This run uses the ASAP7 PDK with modified .lib files. The gates' delay, capacitance and power values were changed, so the results differ from those of the original ASAP7. The other PDK files (.lef, .gds, wire RC) are unchanged.

`src/rtl/pe_group_mac.sv`:
```
// pe_group_mac: TAPS-lane signed MAC with multi-beat group accumulation,
// shift/saturate/ReLU requantisation and a valid/ready result port.
module pe_group_mac #(
    parameter int TAPS  = 5,
    parameter int DW    = 8,
    parameter int OW    = 11,
    parameter int ACC_W = 24
) (
    input  logic                 clk,
    input  logic                 rst,
    input  logic                 clear,
    input  logic                 in_valid,
    output logic                 in_ready,
    input  logic                 in_last,
    input  logic [TAPS*DW-1:0]   ifmap,
    input  logic [TAPS*DW-1:0]   weight,
    input  logic [4:0]           shift,
    input  logic                 relu_en,
    output logic                 out_valid,
    input  logic                 out_ready,
    output logic [OW-1:0]        out_data,
    output logic                 idle,
    output logic                 done
);

    localparam int SW = 2 * DW + $clog2(TAPS);

    localparam logic signed [ACC_W-1:0] OMAX =
        {{(ACC_W - OW + 1){1'b0}}, {(OW - 1){1'b1}}};
    localparam logic signed [ACC_W-1:0] OMIN = ~OMAX;

    logic                    en;
    logic                    load;

    logic                    v1;
    logic                    last1;
    logic                    relu1;
    logic [4:0]              sh1;
    logic signed [2*DW-1:0]  prod1 [TAPS];

    logic                    v2;
    logic                    last2;
    logic                    relu2;
    logic [4:0]              sh2;
    logic signed [SW-1:0]    sum2;
    logic signed [SW-1:0]    sum_c;

    logic signed [ACC_W-1:0] acc;
    logic signed [ACC_W-1:0] tot;
    logic signed [ACC_W-1:0] shr;
    logic [OW-1:0]           res;

    logic                    nv1;
    logic                    nv2;
    logic                    nov;
    logic                    idle_nxt;

    assign en       = !out_valid || out_ready;
    assign in_ready = en;
    assign load     = en && v2 && last2;
    assign idle     = !(v1 || v2 || out_valid);

    always_comb begin
        sum_c = '0;
        for (int i = 0; i < TAPS; i++) begin
            sum_c = sum_c + SW'(prod1[i]);
        end
    end

    assign tot = acc + ACC_W'(sum2);
    assign shr = tot >>> sh2;

    always_comb begin
        if (shr > OMAX) begin
            res = OMAX[OW-1:0];
        end else if (shr < OMIN) begin
            res = OMIN[OW-1:0];
        end else begin
            res = shr[OW-1:0];
        end
        if (relu2 && shr[ACC_W-1]) begin
            res = '0;
        end
    end

    // Look-ahead of idle so done lands in the first idle cycle.
    always_comb begin
        nv1      = en ? in_valid : v1;
        nv2      = en ? v1 : v2;
        nov      = load || (out_valid && !out_ready);
        idle_nxt = !(nv1 || nv2 || nov);
    end

    always_ff @(posedge clk or negedge rst) begin
        if (!rst) begin
            v1    <= 1'b0;
            last1 <= 1'b0;
            relu1 <= 1'b0;
            sh1   <= '0;
            for (int i = 0; i < TAPS; i++) begin
                prod1[i] <= '0;
            end
        end else if (clear) begin
            v1 <= 1'b0;
        end else if (en) begin
            v1    <= in_valid;
            last1 <= in_last;
            relu1 <= relu_en;
            sh1   <= shift;
            for (int i = 0; i < TAPS; i++) begin
                prod1[i] <= $signed(ifmap[i*DW +: DW])
                          * $signed(weight[i*DW +: DW]);
            end
        end
    end

    always_ff @(posedge clk or negedge rst) begin
        if (!rst) begin
            v2    <= 1'b0;
            last2 <= 1'b0;
            relu2 <= 1'b0;
            sh2   <= '0;
            sum2  <= '0;
        end else if (clear) begin
            v2 <= 1'b0;
        end else if (en) begin
            v2    <= v1;
            last2 <= last1;
            relu2 <= relu1;
            sh2   <= sh1;
            sum2  <= sum_c;
        end
    end

    always_ff @(posedge clk or negedge rst) begin
        if (!rst) begin
            acc       <= '0;
            out_valid <= 1'b0;
            out_data  <= '0;
            done      <= 1'b0;
        end else if (clear) begin
            acc       <= '0;
            out_valid <= 1'b0;
            out_data  <= '0;
            done      <= 1'b0;
        end else begin
            done <= !idle && idle_nxt;
            if (en && v2) begin
                acc <= last2 ? '0 : tot;
            end
            if (load) begin
                out_data  <= res;
                out_valid <= 1'b1;
            end else if (out_ready) begin
                out_valid <= 1'b0;
            end
        end
    end

endmodule

```
`config.mk`:
```
export PLATFORM = asap7
export DESIGN_NAME = pe_group_mac
export DESIGN_NICKNAME = d
export VERILOG_FILES = /design/src/rtl/pe_group_mac.sv
export SDC_FILE = /design/constraint.sdc
export NUM_CORES = 1
export LEC_CHECK = 0
export BUFFER_PORTS_ARGS = -buffer_cell BUFx3_ASAP7_75t_R
export CAP_MARGIN = 15
export CORE_ASPECT_RATIO = 0.75
export CORE_MARGIN = 2
export CORE_UTILIZATION = 30
export CORNER = TC
export CTS_CLUSTER_DIAMETER = 40
export DETAILED_ROUTE_END_ITERATION = 7
export GPL_TIMING_DRIVEN = 0
export SLEW_MARGIN = 0
export SYNTH_ARGS = -nofsm -noshare
export SYNTH_HDL_FRONTEND = slang
export SYNTH_SLANG_ARGS = --single-unit
export TC_NLDM_LIB_FILES = /design/modified/asap7sc7p5t_AO_RVT_TT_nldm_211120.lib /design/modified/asap7sc7p5t_INVBUF_RVT_TT_nldm_220122.lib /design/modified/asap7sc7p5t_OA_RVT_TT_nldm_211120.lib /design/modified/asap7sc7p5t_SIMPLE_RVT_TT_nldm_211120.lib /design/modified/asap7sc7p5t_SEQ_RVT_TT_nldm_220123.lib
export TNS_END_PERCENT = 20
```
`constraint.sdc`:
```
# times in ps, capacitances in fF
create_clock -name clk -period 1903 [get_ports clk]
set_input_delay 380.6 -clock clk [delete_from_list [all_inputs] [get_ports clk]]
set_output_delay 380.6 -clock clk [all_outputs]
set_load 1 [all_outputs]
```
`asap7_excerpts/config.mk`:
```
# Some lines of asap7/config.mk
# The design's config.mk overrides what is set with ?=.
export DONT_USE_CELLS          = *x1p*_ASAP7* *xp*_ASAP7*
export DONT_USE_CELLS          += SDF* ICG*
export IO_PLACER_H             ?= M4
export IO_PLACER_V             ?= M5
export MIN_ROUTING_LAYER       ?= M2
export MIN_CLK_ROUTING_LAYER   ?= M4
export MAX_ROUTING_LAYER       ?= M7
```
`asap7_excerpts/tech.lef`:
```
# Some lines of asap7/lef/asap7_tech_1x_201209.lef
LAYER M2
  TYPE ROUTING ;
  DIRECTION HORIZONTAL ;
  WIDTH 0.018 ;
  PITCH 0.045 0.036 ;
END M2
LAYER M3
  TYPE ROUTING ;
  DIRECTION VERTICAL ;
  PITCH 0.036 ;
  WIDTH 0.018 ;
END M3
LAYER M4
  TYPE ROUTING ;
  DIRECTION HORIZONTAL ;
  PITCH 0.048 ;
  WIDTH 0.024 ;
END M4
LAYER M5
  TYPE ROUTING ;
  DIRECTION VERTICAL ;
  PITCH 0.048 ;
  WIDTH 0.024 ;
END M5
LAYER M6
  TYPE ROUTING ;
  DIRECTION HORIZONTAL ;
  PITCH 0.064 ;
  WIDTH 0.032 ;
END M6
LAYER M7
  TYPE ROUTING ;
  DIRECTION VERTICAL ;
  PITCH 0.064 ;
  WIDTH 0.032 ;
  TYPE ROUTING ;
  DIRECTION VERTICAL ;
END M7
# Some lines of asap7/lef/asap7sc7p5t_28_R_1x_220121a.lef
SITE asap7sc7p5t
  CLASS CORE ;
  SIZE 0.054 BY 0.270 ;
END asap7sc7p5t
```
`asap7_excerpts/setRC.tcl`:
```
# Some lines of asap7/setRC.tcl
# kohm/um and fF/um, for estimates until the routed wires are extracted.
set_layer_rc -layer M2 -resistance 4.62311E-02 -capacitance 1.84542E-01
set_layer_rc -layer M3 -resistance 3.63251E-02 -capacitance 1.53955E-01
set_layer_rc -layer M4 -resistance 2.03083E-02 -capacitance 1.89434E-01
set_layer_rc -layer M5 -resistance 1.93005E-02 -capacitance 1.71593E-01
set_layer_rc -layer M6 -resistance 1.18619E-02 -capacitance 1.76146E-01
set_layer_rc -layer M7 -resistance 1.25311E-02 -capacitance 1.47030E-01
set_wire_rc -signal -resistance 3.23151E-02 -capacitance 1.73323E-01
set_wire_rc -clock -resistance 5.13971E-02 -capacitance 1.44549E-01
```
`asap7_excerpts/modified/cells.lib`:
```
/* Modified .lib (not the original ASAP7 values) */
/* Excerpt of the modified library that the flow read. Cells: for some kinds of gate, the type with
   the most total area after synthesis (run 1). Some cells of the worst setup path after synthesis
   (run 1) are included. Delay tables are given for some arcs of that path, cut to the rows and
   columns near its slews and loads. Where several tables fit an arc's edges, the slowest sets its
   delay; tables that set no delay on this path are left out. Further tables are examples, with
   their first few index points only. Units and nominal conditions, the same in each file, are given
   once. Everything else is left out. */
/* /design/modified/asap7sc7p5t_AO_RVT_TT_nldm_211120.lib (modified) */
library (asap7sc7p5t_AO_RVT_TT_nldm_211120) {
  delay_model : table_lookup;
  capacitive_load_unit (1,ff);
  leakage_power_unit : "1pW";
  time_unit : "1ps";
  voltage_unit : "1V";
  nom_voltage : 0.7;
  lu_table_template (delay_template_7x7_x1) {
    variable_1 : input_net_transition;
    variable_2 : total_output_net_capacitance;
  }
  cell (AO21x1_ASAP7_75t_R) {
    area : 0.08748;
    leakage_power () {
      value : 92.2131;
    }
    pin (Y) {
      direction : output;
      function : "(A1 * A2) + (B)";
      timing () {
        related_pin : "A2";
        timing_sense : positive_unate;
        timing_type : combinational;
        cell_rise (delay_template_7x7_x1) {
          index_1 ("5, 10, 20");
          index_2 ("0.72, 1.44");
          values ( \
            "24.7016, 29.5545", \
            "26.9439, 31.787", \
            "31.198, 36.0234" \
          );
        }
      }
    }
    pin (A1) {
      direction : input;
      capacitance : 0.405898;
    }
    pin (A2) {
      direction : input;
      capacitance : 0.416115;
    }
    pin (B) {
      direction : input;
      capacitance : 0.416638;
    }
  }
}
/* /design/modified/asap7sc7p5t_INVBUF_RVT_TT_nldm_220122.lib (modified) */
library (asap7sc7p5t_INVBUF_RVT_TT_nldm_211120) {
  lu_table_template (delay_template_7x7_x1) {
    variable_1 : input_net_transition;
    variable_2 : total_output_net_capacitance;
  }
  cell (BUFx2_ASAP7_75t_R) {
    area : 0.0729;
    leakage_power () {
      value : 170.532;
    }
    pin (Y) {
      direction : output;
      function : "A";
      timing () {
        related_pin : "A";
        timing_sense : positive_unate;
        timing_type : combinational;
        cell_rise (delay_template_7x7_x1) {
          index_1 ("10, 20");
          index_2 ("1.44, 2.88");
          values ( \
            "23.8621, 28.0014", \
            "27.9817, 32.1489" \
          );
        }
      }
    }
    pin (A) {
      direction : input;
      capacitance : 0.512908;
    }
  }
  cell (INVx1_ASAP7_75t_R) {
    area : 0.04374;
    leakage_power () {
      value : 70.0876;
    }
    pin (Y) {
      direction : output;
      function : "!A";
      timing () {
        related_pin : "A";
        timing_sense : negative_unate;
        timing_type : combinational;
        cell_fall (delay_template_7x7_x1) {
          index_1 ("10, 20, 40, 80, 160");
          index_2 ("0.72, 1.44");
          values ( \
            "6.24755, 8.22928", \
            "8.18594, 10.8332", \
            "10.7479, 14.4363", \
            "14.0596, 19.2115", \
            "18.24, 25.3035" \
          );
        }
      }
    }
    pin (A) {
      direction : input;
      capacitance : 0.576533;
    }
  }
}
/* /design/modified/asap7sc7p5t_OA_RVT_TT_nldm_211120.lib (modified) */
library (asap7sc7p5t_OA_RVT_TT_nldm_211120) {
  lu_table_template (delay_template_7x7_x1) {
    variable_1 : input_net_transition;
    variable_2 : total_output_net_capacitance;
  }
  cell (OA21x2_ASAP7_75t_R) {
    area : 0.10206;
    leakage_power () {
      value : 152.927;
    }
    pin (Y) {
      direction : output;
      function : "(A1 * B) + (A2 * B)";
      timing () {
        related_pin : "A1";
        timing_sense : positive_unate;
        timing_type : combinational;
        cell_rise (delay_template_7x7_x1) {
          index_1 ("5, 10, 20");
          index_2 ("1.44, 2.88, 5.76");
          values ( \
            "17.459, 20.5115, 25.8098", \
            "18.7178, 21.7683, 27.06", \
            "21.4578, 24.462, 29.763" \
          );
        }
      }
    }
    pin (A1) {
      direction : input;
      capacitance : 0.615699;
    }
    pin (A2) {
      direction : input;
      capacitance : 0.649229;
    }
    pin (B) {
      direction : input;
      capacitance : 0.635646;
    }
  }
}
/* /design/modified/asap7sc7p5t_SIMPLE_RVT_TT_nldm_211120.lib (modified) */
library (asap7sc7p5t_SIMPLE_RVT_TT_nldm_211120) {
  lu_table_template (delay_template_7x7_x1) {
    variable_1 : input_net_transition;
    variable_2 : total_output_net_capacitance;
  }
  power_lut_template (power_template_7x7_x1) {
    variable_1 : input_transition_time;
    variable_2 : total_output_net_capacitance;
  }
  cell (AND2x2_ASAP7_75t_R) {
    area : 0.08748;
    leakage_power () {
      value : 116.833;
    }
    pin (Y) {
      direction : output;
      function : "(A * B)";
      timing () {
        related_pin : "A";
        timing_sense : positive_unate;
        timing_type : combinational;
        cell_rise (delay_template_7x7_x1) {
          index_1 ("5, 10, 20");
          index_2 ("1.44, 2.88, 5.76");
          values ( \
            "22.9573, 27.1906, 34.5455", \
            "24.3883, 28.6088, 35.9921", \
            "27.1157, 31.329, 38.6934" \
          );
        }
      }
    }
    pin (A) {
      direction : input;
      capacitance : 0.410827;
    }
    pin (B) {
      direction : input;
      capacitance : 0.447374;
    }
  }
  cell (FAx1_ASAP7_75t_R) {
    area : 0.20412;
    leakage_power () {
      value : 190.97;
    }
    pin (CON) {
      direction : output;
      function : "(!A * !B) + (!A * !CI) + (!B * !CI)";
      internal_power () {
        related_pin : "CI";
        when : "(!A * B)";
        rise_power (power_template_7x7_x1) {
          index_1 ("5, 10, 20");
          index_2 ("0.72, 1.44");
          values ( \
            "0.126395, 0.126886", \
            "0.125501, 0.125933", \
            "0.122773, 0.124084" \
          );
        }
      }
    }
    pin (SN) {
      direction : output;
      function : "(A * B * !CI) + (A * !B * CI) + (!A * B * CI) + (!A * !B * !CI)";
      timing () {
        related_pin : "A";
        timing_sense : positive_unate;
        timing_type : combinational;
        when : "(!B * CI)";
        cell_rise (delay_template_7x7_x1) {
          index_1 ("5, 10, 20, 40");
          index_2 ("0.72, 1.44, 2.88, 5.76");
          values ( \
            "38.1403, 52.1499, 79.9335, 135.334", \
            "39.6883, 53.7133, 81.5414, 136.981", \
            "42.1949, 56.3729, 84.3173, 139.862", \
            "46.5973, 61.0858, 89.1523, 145.048" \
          );
        }
      }
    }
    pin (A) {
      direction : input;
      capacitance : 1.37022;
    }
    pin (B) {
      direction : input;
      capacitance : 1.49753;
    }
    pin (CI) {
      direction : input;
      capacitance : 1.12084;
    }
  }
  cell (NAND2x1_ASAP7_75t_R) {
    area : 0.08748;
    leakage_power () {
      value : 76.6378;
    }
    pin (Y) {
      direction : output;
      function : "(!A) + (!B)";
      timing () {
        related_pin : "B";
        timing_sense : negative_unate;
        timing_type : combinational;
        cell_rise (delay_template_7x7_x1) {
          index_1 ("10, 20, 40");
          index_2 ("0.72, 1.44, 2.88");
          values ( \
            "11.7879, 15.2756, 22.0891", \
            "15.4377, 19.4647, 26.2757", \
            "20.62, 26.1143, 34.668" \
          );
        }
      }
    }
    pin (A) {
      direction : input;
      capacitance : 0.802048;
    }
    pin (B) {
      direction : input;
      capacitance : 0.802168;
    }
  }
  cell (NOR2x1_ASAP7_75t_R) {
    area : 0.08748;
    leakage_power () {
      value : 68.1121;
    }
    pin (Y) {
      direction : output;
      function : "(!A * !B)";
      timing () {
        related_pin : "A";
        timing_sense : negative_unate;
        timing_type : combinational;
        cell_fall (delay_template_7x7_x1) {
          index_1 ("40, 80");
          index_2 ("0.72, 1.44, 2.88");
          values ( \
            "24.6285, 29.9063, 38.1684", \
            "33.3015, 39.9956, 51.4058" \
          );
        }
      }
    }
    pin (A) {
      direction : input;
      capacitance : 0.941278;
    }
    pin (B) {
      direction : input;
      capacitance : 0.956149;
    }
  }
  cell (OR2x2_ASAP7_75t_R) {
    area : 0.08748;
    leakage_power () {
      value : 163.703;
    }
    pin (Y) {
      direction : output;
      function : "(A) + (B)";
      timing () {
        related_pin : "A";
        timing_sense : positive_unate;
        timing_type : combinational;
        cell_rise (delay_template_7x7_x1) {
          index_1 ("5, 10, 20");
          index_2 ("1.44, 2.88");
          values ( \
            "25.2316, 29.8324", \
            "27.6375, 32.26", \
            "32.2296, 36.7925" \
          );
        }
      }
    }
    pin (A) {
      direction : input;
      capacitance : 0.516851;
    }
    pin (B) {
      direction : input;
      capacitance : 0.531179;
    }
  }
  cell (TIEHIx1_ASAP7_75t_R) {
    area : 0.04374;
    leakage_power () {
      value : 1.22757;
    }
    pin (H) {
      direction : output;
      function : "1";
    }
  }
  cell (XNOR2x2_ASAP7_75t_R) {
    area : 0.16038;
    leakage_power () {
      value : 177.403;
    }
    pin (Y) {
      direction : output;
      function : "(A * B) + (!A * !B)";
      internal_power () {
        related_pin : "B";
        when : "!A";
        rise_power (power_template_7x7_x1) {
          index_1 ("5, 10");
          index_2 ("1.44, 2.88");
          values ( \
            "0.33299, 0.33832", \
            "0.330298, 0.335407" \
          );
        }
      }
    }
    pin (A) {
      direction : input;
      capacitance : 0.962928;
    }
    pin (B) {
      direction : input;
      capacitance : 0.930945;
    }
  }
  cell (XOR2x2_ASAP7_75t_R) {
    area : 0.16038;
    pin (Y) {
      direction : output;
      function : "(A * !B) + (!A * B)";
      timing () {
        related_pin : "A";
        timing_sense : negative_unate;
        timing_type : combinational;
        when : "B";
        cell_rise (delay_template_7x7_x1) {
          index_1 ("20, 40, 80");
          index_2 ("1.44, 2.88");
          values ( \
            "50.7641, 55.9212", \
            "57.8626, 63.0712", \
            "68.112, 73.2934" \
          );
        }
      }
    }
    pin (A) {
      direction : input;
      capacitance : 0.911629;
    }
    pin (B) {
      direction : input;
      capacitance : 0.962311;
    }
  }
}
/* /design/modified/asap7sc7p5t_SEQ_RVT_TT_nldm_220123.lib (modified) */
library (asap7sc7p5t_SEQ_RVT_TT_nldm_220123) {
  lu_table_template (delay_template_7x7) {
    variable_1 : input_net_transition;
    variable_2 : total_output_net_capacitance;
  }
  power_lut_template (passive_power_template_7x1) {
    variable_1 : input_transition_time;
  }
  cell (DFFASRHQNx1_ASAP7_75t_R) {
    area : 0.37908;
    leakage_power () {
      value : 282.784;
    }
    pin (QN) {
      direction : output;
      function : "IQN";
      timing () {
        related_pin : "CLK";
        timing_sense : non_unate;
        timing_type : rising_edge;
        cell_rise (delay_template_7x7) {
          index_1 ("5, 10, 20");
          index_2 ("0.72, 1.44");
          values ( \
            "44.106, 48.5664", \
            "45.5892, 50.0482", \
            "48.4748, 52.9487" \
          );
        }
      }
    }
    pin (CLK) {
      direction : input;
      capacitance : 0.449012;
      internal_power () {
        when : "(!D * !RESETN * !SETN * !QN)";
        rise_power (passive_power_template_7x1) {
          index_1 ("5, 10");
          values ( \
            "0.242983, 0.240338" \
          );
        }
      }
    }
    pin (D) {
      direction : input;
      capacitance : 0.544829;
    }
    pin (RESETN) {
      direction : input;
      capacitance : 0.717596;
    }
    pin (SETN) {
      direction : input;
      capacitance : 1.04707;
    }
    ff (IQN,IQNN) {
      clear : "!SETN";
      clocked_on : "CLK";
      next_state : "!D";
      preset : "!RESETN";
    }
  }
}
```
Results with the modified .lib:
; ---- Word level (Yosys, flattened, before mapping)
; Cells that the tools add are included.
[totals]
reg_bits = 152
out_inout_bits = 15
wordCells = 67
inputBits = 92
[classes]
n_addsub = 5
n_mux = 16
bitwise_logic = 1
order_cmp = 2
n_reduce_logical = 19
shift = 1
n_mul = 5
[op_table]
columns = op, count
row1 = multiplier 8 x 8 -> 16 bit, 5
row2 = 2-to-1 mux 24 bit, 3
row3 = 2-to-1 mux 11 bit, 5
row4 = adder 24 x 19 -> 24 bit, 1
row5 = "greater-than comparator 24 x 11 -> 1 bit, second input constant", 1
row6 = "less-than comparator 24 x 11 -> 1 bit, second input constant", 1
row7 = >>> shifter 24 x 5 -> 24 bit, 1
row8 = adder 18 x 16 -> 19 bit, 1
row9 = adder 19 x 16 -> 19 bit, 1
row10 = adder 17 x 16 -> 18 bit, 1
row11 = adder 16 x 16 -> 17 bit, 1
row12 = 2-to-1 mux 1 bit, 8
row13 = logical OR 1 bit, 6
row14 = logical AND 1 bit, 5
row15 = zero test 1 bit, 4
row16 = nonzero test 2 bit, 2
row17 = nonzero test 3 bit, 1
row18 = AND reduction 2 bit, 1
row19 = NOT 1 bit, 1

; ---- Longest topological paths before layout
; Gate-level depths: netlist (run 1).
[logic_depth]
ltp_word = 9
ltp_mapped = 25
ltp_nobuf = 24

; ---- Least setup slack after synthesis (run 1)
; Ideal clock, no wire load.
[synth_timing]
path_type = input to register
start = input weight[24]
end = register prod1[30] (netlist name)
arrival_time_ps = 1177.8
path_slack_ps = 709.0
path_stages = 23
required_time_ps = 1886.8
setup_time_ps = 16.2
path_cell_list = BUFx2 -> BUFx2 -> NAND2x1 -> XNOR2x2 -> FAx1 -> XOR2x2 -> FAx1 -> NOR2x1 -> FAx1 -> MAJx2 -> MAJx2 -> INVx1 -> FAx1 -> INVx1 -> FAx1 -> MAJx2 -> INVx1 -> MAJx2 -> MAJx2 -> MAJx2 -> XNOR2x2 -> AO21x1 -> BUFx2
[synth_via]
elab_chain_cells = 1
[synth_lines]
columns = element, line_no
row1 = start: declaration, 16  ; input logic [TAPS*DW-1:0] weight,
row2 = multiplier 8 x 8 -> 16 bit, 112  ; * $signed(weight[i*DW +: DW]);
row3 = end signal: indexed assignment, 111  ; prod1[i] <= $signed(ifmap[i*DW +: DW])
row4 = end: declaration, 39  ; logic signed [2*DW-1:0] prod1 [TAPS];
; Every way passes these cells.
; A chain may end at the register's enable or synchronous reset.

; ---- Worst setup path in the final report (run 1)
; Same ends and word-level chain as after synthesis.

; ---- Cells and area after synthesis (run 1), for the excerpt's cell types
[synth_cell_usage]
columns = cell, count, area_um2
row1 = DFFASRHQNx1, 152, 57.620
row2 = FAx1, 282, 57.562
row3 = XNOR2x2, 193, 30.953
row4 = AND2x2, 307, 26.856
row5 = INVx1, 531, 23.226
row6 = BUFx2, 215, 15.674
row7 = NAND2x1, 175, 15.309
row8 = XOR2x2, 95, 15.236
row9 = OA21x2, 122, 12.451
row10 = AO21x1, 132, 11.547
row11 = NOR2x1, 86, 7.523
row12 = OR2x2, 57, 4.986
row13 = TIEHIx1, 1, 0.044
row14 = other types (31), 526, 64.473
row15 = total, 2874, 343.461

; ---- Slew, load and delay along the worst setup path after synthesis (run 1)
; Ideal clock, no wire load.
[synth_launch]
path_type = input to register
port_arrival_ps = 380.6
[synth_path_arcs]
columns = cell, arc, edge_in_out, input_transition_ps, output_load_fF, arc_delay_ps, t_out_ps
row1 = BUFx2, A->Y, fall->fall, 0.0, 5.93, 32.0, 412.6
row2 = BUFx2, A->Y, fall->fall, 30.5, 5.91, 45.1, 457.6
row3 = NAND2x1, B->Y, fall->rise, 30.8, 0.96, 19.8, 477.5
row4 = XNOR2x2, A->Y, rise->fall, 22.7, 1.37, 53.4, 530.9
row5 = FAx1, A->SN, fall->fall, 16.1, 1.85, 68.1, 599.0
row6 = XOR2x2, A->Y, fall->rise, 49.5, 1.37, 60.0, 659.1
row7 = FAx1, A->SN, rise->rise, 18.5, 1.74, 61.7, 720.8
row8 = NOR2x1, A->Y, rise->fall, 66.8, 1.37, 36.1, 756.8
row9 = FAx1, A->CON, fall->rise, 37.0, 2.21, 44.0, 800.8
row10 = MAJx2, B->Y, rise->rise, 65.3, 0.72, 41.5, 842.3
row11 = MAJx2, C->Y, rise->rise, 12.1, 0.58, 24.7, 867.0
row12 = INVx1, A->Y, rise->fall, 11.3, 1.37, 8.4, 875.4
row13 = FAx1, A->CON, fall->rise, 9.8, 1.30, 27.9, 903.2
row14 = INVx1, A->Y, rise->fall, 47.0, 1.37, 14.9, 918.1
row15 = FAx1, A->CON, fall->rise, 16.4, 1.80, 34.3, 952.4
row16 = MAJx2, B->Y, rise->rise, 56.0, 0.58, 39.1, 991.5
row17 = INVx1, A->Y, rise->fall, 11.5, 0.72, 6.5, 998.0
row18 = MAJx2, C->Y, fall->fall, 6.6, 1.68, 30.8, 1028.8
row19 = MAJx2, C->Y, fall->fall, 15.7, 0.72, 31.2, 1059.9
row20 = MAJx2, C->Y, fall->fall, 11.9, 0.83, 30.3, 1090.2
row21 = XNOR2x2, B->Y, fall->rise, 12.3, 0.42, 38.5, 1128.6
row22 = AO21x1, A2->Y, rise->rise, 11.3, 0.51, 26.1, 1154.8
row23 = BUFx2, A->Y, rise->rise, 14.3, 0.54, 23.0, 1177.8
[synth_path_end]
arrival_time_ps = 1177.8
required_time_ps = 1886.8
path_slack_ps = 709.0

Results with the modified .lib:
==> flow_metrics.env, run 1 <==
export IMPL_outcome="finished, final reports clean"
export IMPL_vias=23900
export IMPL_dieArea_mm2=0.00143
export IMPL_fin_ws_ps=732
export IMPL_tns_ps=0
export IMPL_fin_crit_sh_pct=61.5
export IMPL_finalCriticalPeriod_ps=1171
export IMPL_vias_per_cell=7.07
export IMPL_yosys_warnings=1
export IMPL_synth_area_per_cell_um2=0.120
export IMPL_grt_pass1_vias=21600
export IMPL_p_leak_uw=0.245
export IMPL_cts_setup_buffers=0
export IMPL_final_max_slew_viol_count=0
export IMPL_numPortBuffers=52
export IMPL_synth_area_leader_cell="DFFASRHQNx1"
export IMPL_end_kind="flip-flop"
export IMPL_max_cap_viol_count=0
export IMPL_cts_sinks=152
export IMPL_gr_usage_all_layers_pct=6.44
export IMPL_synth_comb_area_leader="adder cells"
export IMPL_hold_ws_ps=48.1
export IMPL_drt_wl_total_um=7670
export IMPL_synth_cells=2874
export IMPL_synth_compound_area_share_pct=16.4
export IMPL_cts_tree="built"
export IMPL_drive_above_1_share_pct=42.2
export IMPL_die_x_um=43.1
export IMPL_layout_commonest_cell="INVx1"
export IMPL_final_cell_area_um2=371
export IMPL_tightest_slew_ps=172
export IMPL_synth_cell_types=44
export IMPL_synthSimpleGateAreaFrac_pct=20.6
export IMPL_finalNetCount=3472
export IMPL_yosysTopAreaCellShare_pct=16.8
export IMPL_hold_path_class="flip-flop to flip-flop"
export IMPL_start_kind="primary input"
export IMPL_finalHoldViolCount=0
export IMPL_clk_path_buf_depth=2
export IMPL_diodes=0
export IMPL_final_util_pct=33.0
export IMPL_first_iter_violations=537
export IMPL_r2r_setup_slack_ps=1019
export IMPL_synth_area_um2=343
export IMPL_drc=0
export IMPL_synth_seq_area_share_pct=16.8
export IMPL_htree_levels=4
export IMPL_cts_resized=0
export IMPL_place_hpwl_um=6340
export IMPL_worst_ep_required_time_ps=1982
export IMPL_dieHeight_um=33.3
export IMPL_yosys_area_share_adder_pct=21.0
export IMPL_crit_type="primary input to flip-flop"
export IMPL_cts_hold_buffers=0
export IMPL_layout_common_cells="INVx1, AND2x2, FAx1"
export IMPL_fillers=5395
export IMPL_power_per_cell_area_mw_per_mm2=3780
export IMPL_post_drt_wl_per_cell_um=2.27
export IMPL_max_freq_mhz=854
export IMPL_synth_area_leaders="DFFASRHQNx1, FAx1, XNOR2x2"
export IMPL_vdd_drop_max_uv=3100
export IMPL_place_gp_congestion=0.574
export IMPL_cts_made_buffers=17
export IMPL_syn2layout_area_growth_pct=8.15
export IMPL_num_rows=107
export IMPL_slew_headroom_pct=46.3
export IMPL_grt_max_degree=59
export IMPL_cp_data_arrival_time_ps=1249
export IMPL_first_pass_iters=4
export IMPL_initial_core_util_pct=30.5
export IMPL_finalClockSkew_ps=14.1
export IMPL_rsz0062_at_grt="false"
export IMPL_critPathMaxFanout=10
export IMPL_root_buffer="BUFx8"
export IMPL_design_core_area_mm2=0.00113
export IMPL_ios=107
export IMPL_grt_first_pass_wirelength_um=12000
export IMPL_antenna_left=0
export IMPL_synthXorXnorAreaFrac_pct=13.6
export IMPL_setup_viol=0
export IMPL_place_ws_ps=637
export IMPL_placed_area_um2=363
export IMPL_synth_seq_cells=152
export IMPL_grt_overflow=0
export IMPL_insertion_delay_ps=108
export IMPL_clk_pin_slew_ps=18
## path summary, 6_finish.rpt
check / from / endpoint / cells past startpoint
setup / recovery: weight[24] / prod1[30] / 23
hold / removal: out_data[6] / out_data[6] / 1
setup reg to reg: prod1[1] / sum2[18] / 25
hold reg to reg: out_data[6] / out_data[6] / 1
max in group asynchronous: rst / prod1[69] / 2
min in group asynchronous: rst / acc[22] / 1
## stage by stage
| step | power [uW] | cells |
|---|---|---|
| 6_report | 1400 | 3378 |
| 5_1_grt | 1480 | 3378 |
| 4_1_cts | 1410 | 3378 |
| 3_5_place_dp | 1290 | 3347 |
| 3_3_place_gp | 1280 | 3345 |
| 2_1_floorplan | 1170 | 3025 |
## registers in the layout, indices dropped and copies added, names as in the netlist
register,count
acc,24
done,1
last1,1
last2,1
out_data,11
out_valid,1
prod1,80
relu1,1
relu2,1
sh1,5
sh2,5
sum2,19
v1,1
v2,1
## where the power goes
| part | switching [uW] | internal [uW] |
|---|---|---|
| Sequential | 19.3 | 122 |
| Clock | 47.3 | 71.5 |
| Combinational | 594 | 549 |
| Total | 660 | 743 |
## cell usage after synthesis
master	instances
AOI211x1	11
XOR2x2	95
OAI22x1	28
OA222x2	3
MAJx2	110
BUFx3	5
AOI21x1	22
FAx1	282
OR4x1	19
BUFx2	215
AO221x1	13
AO32x1	10
NOR2x1	86
XNOR2x2	193
BUFx5	1
BUFx6f	3
OAI21x1	25
OA221x2	5
TIEHIx1	1
INVx1	531
OR3x1	45
AO211x2	5
AOI22x1	2
NAND2x1	175
OA21x2	122
BUFx12f	1
NOR3x1	1
OR2x2	57
AO31x2	1
OR5x1	6
AO21x1	132
AND5x1	5
AND4x1	42
NAND3x1	1
AND2x2	307
OA31x2	9
AOI221x1	2
OA211x2	83
AND3x1	48
XNOR2x1	3
OA22x2	9
AO22x1	6
AO21x2	2
DFFASRHQNx1	152
## cell type report
| type | instances | area [um2] | area share (%) |
|---|---|---|---|
| multi-input combinational | 1965 | 246 | 66.1 |
| sequential | 152 | 57.6 | 15.5 |
| inverter | 531 | 23.2 | 6.25 |
| buffer | 225 | 16.9 | 4.56 |
| tap | 268 | 7.81 | 2.10 |
| tie | 152 | 6.65 | 1.79 |
| clock buffer | 20 | 6.07 | 1.63 |
| timing repair buffer | 54 | 5.48 | 1.48 |
| clock inverter | 11 | 2.01 | 0.542 |
## critical path, stage by stage
cell and delay, ps:
BUFx2 37, BUFx2 53, NAND2x1 22, XNOR2x2 55
FAx1 72, XOR2x2 66, FAx1 74, NOR2x1 41
FAx1 46, MAJx2 42, MAJx2 25, INVx1 9
FAx1 30, INVx1 16, FAx1 37, MAJx2 40
INVx1 7, MAJx2 31, MAJx2 32, MAJx2 31
XNOR2x2 43, AO21x1 30, BUFx2 23
## layer usage
metal	routed length, um	up-vias	global-route usage, %
M6	0	0	0
M4	663	113	1.34
M7	0	-	0
M5	224	4	1.35
M3	3480	1225	11.8
M1	-	8688	-
M2	3290	13900	17.0
## cell families after synthesis
family                   count (synthesis)
AO/OA/AOI/OAI                          490
adder cells (fa/ha/maj)                392
buffers and inverters                  756
flip-flops                             152
XOR/XNOR                               291
other                                    1
AND/OR/NAND/NOR                        792
Note: power is estimated with default switching activity, not from simulation.
==> run 2: changes to the inputs <==
--- a/config.mk
+++ b/config.mk
@@ -5,6 +5,7 @@
 export SDC_FILE = /design/constraint.sdc
 export NUM_CORES = 1
 export LEC_CHECK = 0
+export ABC_AREA = 1
 export BUFFER_PORTS_ARGS = -buffer_cell BUFx3_ASAP7_75t_R
 export CAP_MARGIN = 15
 export CORE_ASPECT_RATIO = 0.75
==> constraint.sdc (replaced) <==
# times in ps, capacitances in fF
create_clock -name clk -period 1100 [get_ports clk]
set_input_delay 220 -clock clk [delete_from_list [all_inputs] [get_ports clk]]
set_output_delay 220 -clock clk [all_outputs]
set_load 1 [all_outputs]
Results with the modified .lib:
==> flow_metrics.env, run 2 <==
export IMPL_outcome="finished, final reports clean"
export IMPL_clk_path_buf_depth=2
export IMPL_clk_pin_slew_ps=18
export IMPL_first_pass_iters=4
export IMPL_power_per_cell_area_mw_per_mm2=6280
export IMPL_place_gp_congestion=0.567
export IMPL_grt_max_degree=67
export IMPL_dieArea_mm2=0.00151
export IMPL_cts_made_buffers=17
export IMPL_synth_area_um2=364
export IMPL_placed_area_um2=383
export IMPL_cts_resized=0
export IMPL_final_cells=3943
export IMPL_cts_setup_buffers=0
export IMPL_ios=107
export IMPL_layout_common_cells="INVx1, NAND2x1, FAx1"
export IMPL_num_rows=111
export IMPL_yosysTopAreaCellShare_pct=15.8
export IMPL_hold_end="prod1[30]"
export IMPL_top_regs="prod1: 80 flops, acc: 24 flops, sum2: 19 flops"
export IMPL_place_hpwl_um=6580
export IMPL_synthArstFlopShare_pct=100
export IMPL_m3WireLength_um=3620
export IMPL_final_max_slew_viol_count=0
export IMPL_insertion_delay_ps=114
export IMPL_numPortBuffers=35
export IMPL_dieHeight_um=34.2
export IMPL_diodes=0
export IMPL_htree_levels=4
export IMPL_start_kind="primary input"
export IMPL_synth_area_leader_cell="DFFASRHQNx1"
export IMPL_synth_seq_cells=152
export IMPL_ys_top_cells_by_count="INVx1, NAND2x1, FAx1, NOR2x1, BUFx2"
export IMPL_top_register="prod1"
export IMPL_grt_pass1_vias=23200
export IMPL_tns_ps=0
export IMPL_finalNetCount=4026
export IMPL_rsz0062_at_grt="false"
export IMPL_synth_cells=3445
export IMPL_critPathMaxFanout=10
export IMPL_max_cap_viol_count=0
export IMPL_tightest_slew_ps=144
export IMPL_yosys_warnings=1
export IMPL_p_leak_uw=0.251
export IMPL_synth_cell_types=43
export IMPL_final_util_pct=32.5
export IMPL_cts_sinks=152
export IMPL_vdd_drop_max_uv=5350
export IMPL_drt_wl_total_um=7670
export IMPL_synth_area_per_cell_um2=0.106
export IMPL_initial_core_util_pct=30.3
export IMPL_design_core_area_mm2=0.00120
export IMPL_post_drt_wl_per_cell_um=1.94
export IMPL_first_iter_violations=476
export IMPL_syn2layout_area_growth_pct=7.47
export IMPL_r2r_end="sum2[16]"
export IMPL_finalHoldViolCount=0
export IMPL_setup_viol=0
export IMPL_cts_hold_buffers=0
export IMPL_finalCriticalPeriod_ps=953
export IMPL_root_buffer="BUFx8"
export IMPL_max_freq_mhz=1050
export IMPL_yosysMostFrequentCell="INVx1"
export IMPL_cp_data_arrival_time_ps=1050
export IMPL_fin_crit_sh_pct=86.6
export IMPL_cts_tree="built"
export IMPL_synth_ff_type="DFFASRHQNx1"
export IMPL_final_cell_area_um2=391
export IMPL_m4_length_um=689
export IMPL_largest_register_ffs=80
export IMPL_m2Wirelength_um=3190
export IMPL_grt_first_pass_wirelength_um=12200
export IMPL_finalClockSkew_ps=20.6
export IMPL_gr_usage_all_layers_pct=6.23
export IMPL_drive_above_1_share_pct=19.5
export IMPL_antenna_left=0
export IMPL_r2r_start="prod1[1]"
export IMPL_slew_headroom_pct=54.9
export IMPL_vias=25200
export IMPL_layout_commonest_cell="INVx1"
export IMPL_drc=0
export IMPL_dp_cells=3911
export IMPL_vias_per_cell=6.40
export IMPL_hold_depth=1
export IMPL_synth_area_leaders="DFFASRHQNx1, FAx1, NAND2x1"
export IMPL_worst_ep_required_time_ps=1197
export IMPL_crit_type="primary input to flip-flop"
export IMPL_die_x_um=44.2
export IMPL_r2r_setup_slack_ps=339
export IMPL_worstHoldStart="prod1[30]"
export IMPL_power_total_uw=2450
export IMPL_end_kind="flip-flop"
export IMPL_r2r_cells=20
export IMPL_hold_path_class="flip-flop to flip-flop"
export IMPL_grt_overflow=0
export IMPL_synth_seq_area_share_pct=15.8
==> run 2: cell types whose count changed after synthesis, sizes merged, moves of 40 or more <==
cell / before / now
OAI21: 25 / 207
NOR2: 86 / 253
AND2: 307 / 64
MAJ: 110 / 13
XNOR2: 196 / 30
INV: 531 / 978
OA21: 122 / 78
OA211: 83 / 5
XOR2: 95 / 172
AND4: 42 / 2
NAND2: 175 / 584
==> run 2: area by class of cell <==
class	instances	area, um2
timing repair buffer	37	3.99
buffer	235	17.9
tie	152	6.65
clock buffer	19	5.83
fill	5843	811
clock inverter	13	2.64
multi-input combinational	2079	245
tap	278	8.11
sequential	152	57.6
inverter	978	42.9
==> run 2: report_power, final <==
part / switching, uW / leakage, uW / internal, uW / total (uW)
combinational: 1190 / 0.212 / 811 / 2000
clock: 87.2 / 0.0142 / 121 / 209
sequential: 37.5 / 0.0249 / 204 / 241
total: 1320 / 0.251 / 1140 / 2450
==> run 2: worst max-delay path by stage <==
stage | from | slack [ps] | endpoint | cells past startpoint
floorplan | ifmap[25] | 115 | prod1[31] | 27
global placement | weight[4] | 37 | prod1[77] | 24
detailed placement | weight[4] | 33 | prod1[77] | 24
CTS | weight[4] | 135 | prod1[77] | 24
global route | weight[4] | 103 | prod1[77] | 24
finish | weight[4] | 147 | prod1[77] | 24
==> run 2: through the flow <==
step	setup WS [ps]	hold slack [ps]
global placement	37.0	48.4
floorplan	115	46.7
global route	103	49.6
finish	147	48.5
CTS	135	48.5
detailed placement	32.5	48.6
==> run 2: per-layer routing <==
layer,vias up,track usage [%]
M7,-,0
M6,0,0
M5,2,0.883
M4,122,1.26
M3,1237,12.0
M2,14200,16.2
M1,9637,-
==> run 2: critical path: stages <==
cell     delay [ps]
BUFx3            20
BUFx2            43
NAND2x1          25
XOR2x2           42
AO32x1           47
BUFx2            29
FAx1             43
INVx1            14
FAx1             42
INVx1            14
FAx1             93
AO21x1           56
INVx1            10
OAI21x1          11
NOR2x1           22
OA21x2           23
FAx1             26
AO21x1           41
AO22x1           41
BUFx2            30
FAx1             65
AND3x1           31
AO21x1           32
BUFx2            25
==> run 2: cell families (layout without fill, tap and decap cells) <==
group / after synthesis / in the layout / share of synthesized area, %
compound gates: 566 / 566 / 16.9
xor+xnor: 202 / 202 / 8.92
fa+ha+maj: 295 / 295 / 16.3
buf+inv: 1213 / 1282 / 16.7
flops: 152 / 152 / 15.8
other cells: 1 / 152 / 0.0120
simple gates: 1016 / 1016 / 25.3
==> run 3: changes to the inputs <==
--- a/config.mk
+++ b/config.mk
@@ -8,6 +8,8 @@
 export ABC_AREA = 1
 export BUFFER_PORTS_ARGS = -buffer_cell BUFx3_ASAP7_75t_R
 export CAP_MARGIN = 15
+export CELL_PAD_IN_SITES_DETAIL_PLACEMENT = 1
+export CELL_PAD_IN_SITES_GLOBAL_PLACEMENT = 1
 export CORE_ASPECT_RATIO = 0.75
 export CORE_MARGIN = 2
 export CORE_UTILIZATION = 30
@@ -15,6 +17,7 @@
 export CTS_CLUSTER_DIAMETER = 40
 export DETAILED_ROUTE_END_ITERATION = 7
 export GPL_TIMING_DRIVEN = 0
+export PLACE_DENSITY_LB_ADDON = 0.1
 export SLEW_MARGIN = 0
 export SYNTH_ARGS = -nofsm -noshare
 export SYNTH_HDL_FRONTEND = slang
Results with the modified .lib:
==> flow_metrics.env, run 3 (same netlist as run 2, synthesis figures left out) <==
export IMPL_final_cells=3943
export IMPL_drt_wl_total_um=8770
export IMPL_htree_levels=4
export IMPL_cts_hold_buffers=0
export IMPL_p_leak_uw=0.251
export IMPL_grt_max_degree=61
export IMPL_max_cap_viol_count=0
export IMPL_finalNetCount=4026
export IMPL_pwr_share_seq_pct=9.6
export IMPL_dp_cells=3911
export IMPL_antenna_left=0
export IMPL_start_kind="primary input"
export IMPL_p_sw_uw=1350
export IMPL_power_per_cell_area_mw_per_mm2=6390
export IMPL_place_hpwl_um=7550
export IMPL_numPortBuffers=35
export IMPL_finalHoldViolCount=0
export IMPL_cts_made_buffers=17
export IMPL_grt_overflow=0
export IMPL_top_regs="prod1: 80 flops, acc: 24 flops, sum2: 19 flops"
export IMPL_layout_commonest_cell="INVx1"
export IMPL_m3WireLength_um=4030
export IMPL_place_gp_congestion=0.553
export IMPL_cts_setup_buffers=0
export IMPL_finalCriticalPeriod_ps=990
export IMPL_post_drt_wl_per_cell_um=2.22
export IMPL_crit_type="primary input to flip-flop"
export IMPL_drc=0
export IMPL_m2Wirelength_um=4340
export IMPL_cp_num_buf_inv=8
export IMPL_hold_path_class="flip-flop to flip-flop"
export IMPL_p_clk_share_pct=8.6
export IMPL_clk_path_buf_depth=2
export IMPL_dieArea_mm2=0.00151
export IMPL_end_kind="flip-flop"
export IMPL_critPathSlowestCell="FAx1"
export IMPL_cts_tree="built"
export IMPL_power_total_uw=2490
export IMPL_cts_sinks=152
export IMPL_final_max_slew_viol_count=0
export IMPL_finalClockSkew_ps=12.0
export IMPL_worst_ep_required_time_ps=1190
export IMPL_comb_power_share_pct=81.7
export IMPL_setup_viol=0
export IMPL_die_x_um=44.2
export IMPL_clk_pin_slew_ps=18
export IMPL_root_buffer="BUFx8"
export IMPL_first_iter_violations=439
export IMPL_p_int_uw=1150
export IMPL_vias_per_cell=6.28
export IMPL_crit_path_frequent_cell="FAx1"
export IMPL_critPathMaxFanout=10
export IMPL_vdd_drop_max_uv=3560
export IMPL_outcome="finished, final reports clean"
export IMPL_grt_first_pass_wirelength_um=13600
export IMPL_critPathTopFamily="adder cells"
export IMPL_vias=24800
export IMPL_gr_usage_all_layers_pct=7.12
export IMPL_tns_ps=0
export IMPL_cp_data_arrival_time_ps=1080
export IMPL_dieHeight_um=34.2
export IMPL_slew_headroom_pct=47.6
export IMPL_diodes=0
export IMPL_crit_chain="BUFx3 -> BUFx2 -> NAND2x1 -> XOR2x2 -> AO32x1 -> BUFx2 -> FAx1 -> INVx1 -> FAx1 -> INVx1 -> FAx1 -> AO21x1 -> INVx1 -> OAI21x1 -> NOR2x1 -> OA21x2 -> FAx1 -> AO21x1 -> AO22x1 -> BUFx2 -> FAx1 -> AND3x1 -> AO21x1 -> BUFx2"
export IMPL_grt_pass1_vias=23800
export IMPL_tightest_slew_ps=168
export IMPL_fin_crit_sh_pct=90.0
export IMPL_design_core_area_mm2=0.00120
export IMPL_p_sw_share_pct=54.0
export IMPL_rsz0062_at_grt="false"
export IMPL_first_pass_iters=4
export IMPL_largest_register_ffs=80
export IMPL_initial_core_util_pct=30.3
export IMPL_num_rows=111
export IMPL_syn2layout_area_growth_pct=7.33
export IMPL_insertion_delay_ps=107
export IMPL_ios=107
export IMPL_critPathMaxStageDelay_ps=97
export IMPL_layout_common_cells="INVx1, NAND2x1, FAx1"
export IMPL_m4_length_um=263
export IMPL_max_freq_mhz=1010
export IMPL_drive_above_1_share_pct=19.5
export IMPL_top_register="prod1"
export IMPL_cts_resized=0
-- run 3: area by class of cell --
type                       instances  area (um2)
clock buffer                      25        6.72
sequential                       152        57.6
inverter                         978        42.9
timing repair buffer              37        3.99
multi-input combinational       2079         245
clock inverter                     7        1.24
tie                              152        6.65
tap                              278        8.11
fill                            7560         812
buffer                           235        17.9
-- run 3: routing by layer --
metal	share of wire [%]	GRT usage [%]	up-vias
M6	0	0	0
M4	3.0	0.928	99
M3	46	13.6	513
M5	1.5	0.894	2
M2	49	19.1	14500
M1	-	-	9634
M7	0	0	-
-- run 3: path summary, 6_finish.rpt --
path	startpoint	end	slack, ps	depth (start not counted)
setup / recovery	weight[4]	prod1[77]	110	24
hold / removal	prod1[59]	prod1[59]	48	1
setup reg to reg	prod1[33]	sum2[16]	381	20
hold reg to reg	prod1[59]	prod1[59]	48	1
max in group asynchronous	rst	prod1[54]	753	3
min in group asynchronous	rst	out_data[5]	119	1
-- run 3: worst reg2reg max path: stages, from the launching register on --
cell and delay, ps:
DFFASRHQNx1 48, INVx1 15, FAx1 43, INVx1 16, FAx1 51, INVx1 15
FAx1 59, OR2x2 48, FAx1 25, INVx1 21, FAx1 39, AOI21x1 35
OAI21x1 21, INVx1 12, OR5x1 62, NAND2x1 27, AO21x1 51, OR3x1 33
AOI21x1 19, AO21x1 43, BUFx2 25
-- run 3: through the flow --
| stage | instance area, um2 | worst slack [ps] | utilization (%) | hold slack (ps) |
|---|---|---|---|---|
| detailed placement | 383 | 3.30 | 31.8 | 49.0 |
| global placement | 382 | 4.88 | 31.7 | 48.1 |
| CTS | 390 | 101 | 32.5 | 48.6 |
| finish | 390 | 110 | 32.5 | 48.0 |
| floorplan | 370 | 115 | - | 46.7 |
| global route | 390 | 64.1 | 32.5 | 50.8 |
-- run 3: power by group through the flow --
stage / combinational [uW] / sequential [uW] / clock (uW)
3_5_place_dp: 2070 / 243 / 0
4_1_cts: 2070 / 240 / 219
6_report: 2040 / 240 / 216
5_1_grt: 2190 / 243 / 225
3_3_place_gp: 2060 / 243 / 0
2_1_floorplan: 1810 / 236 / 0
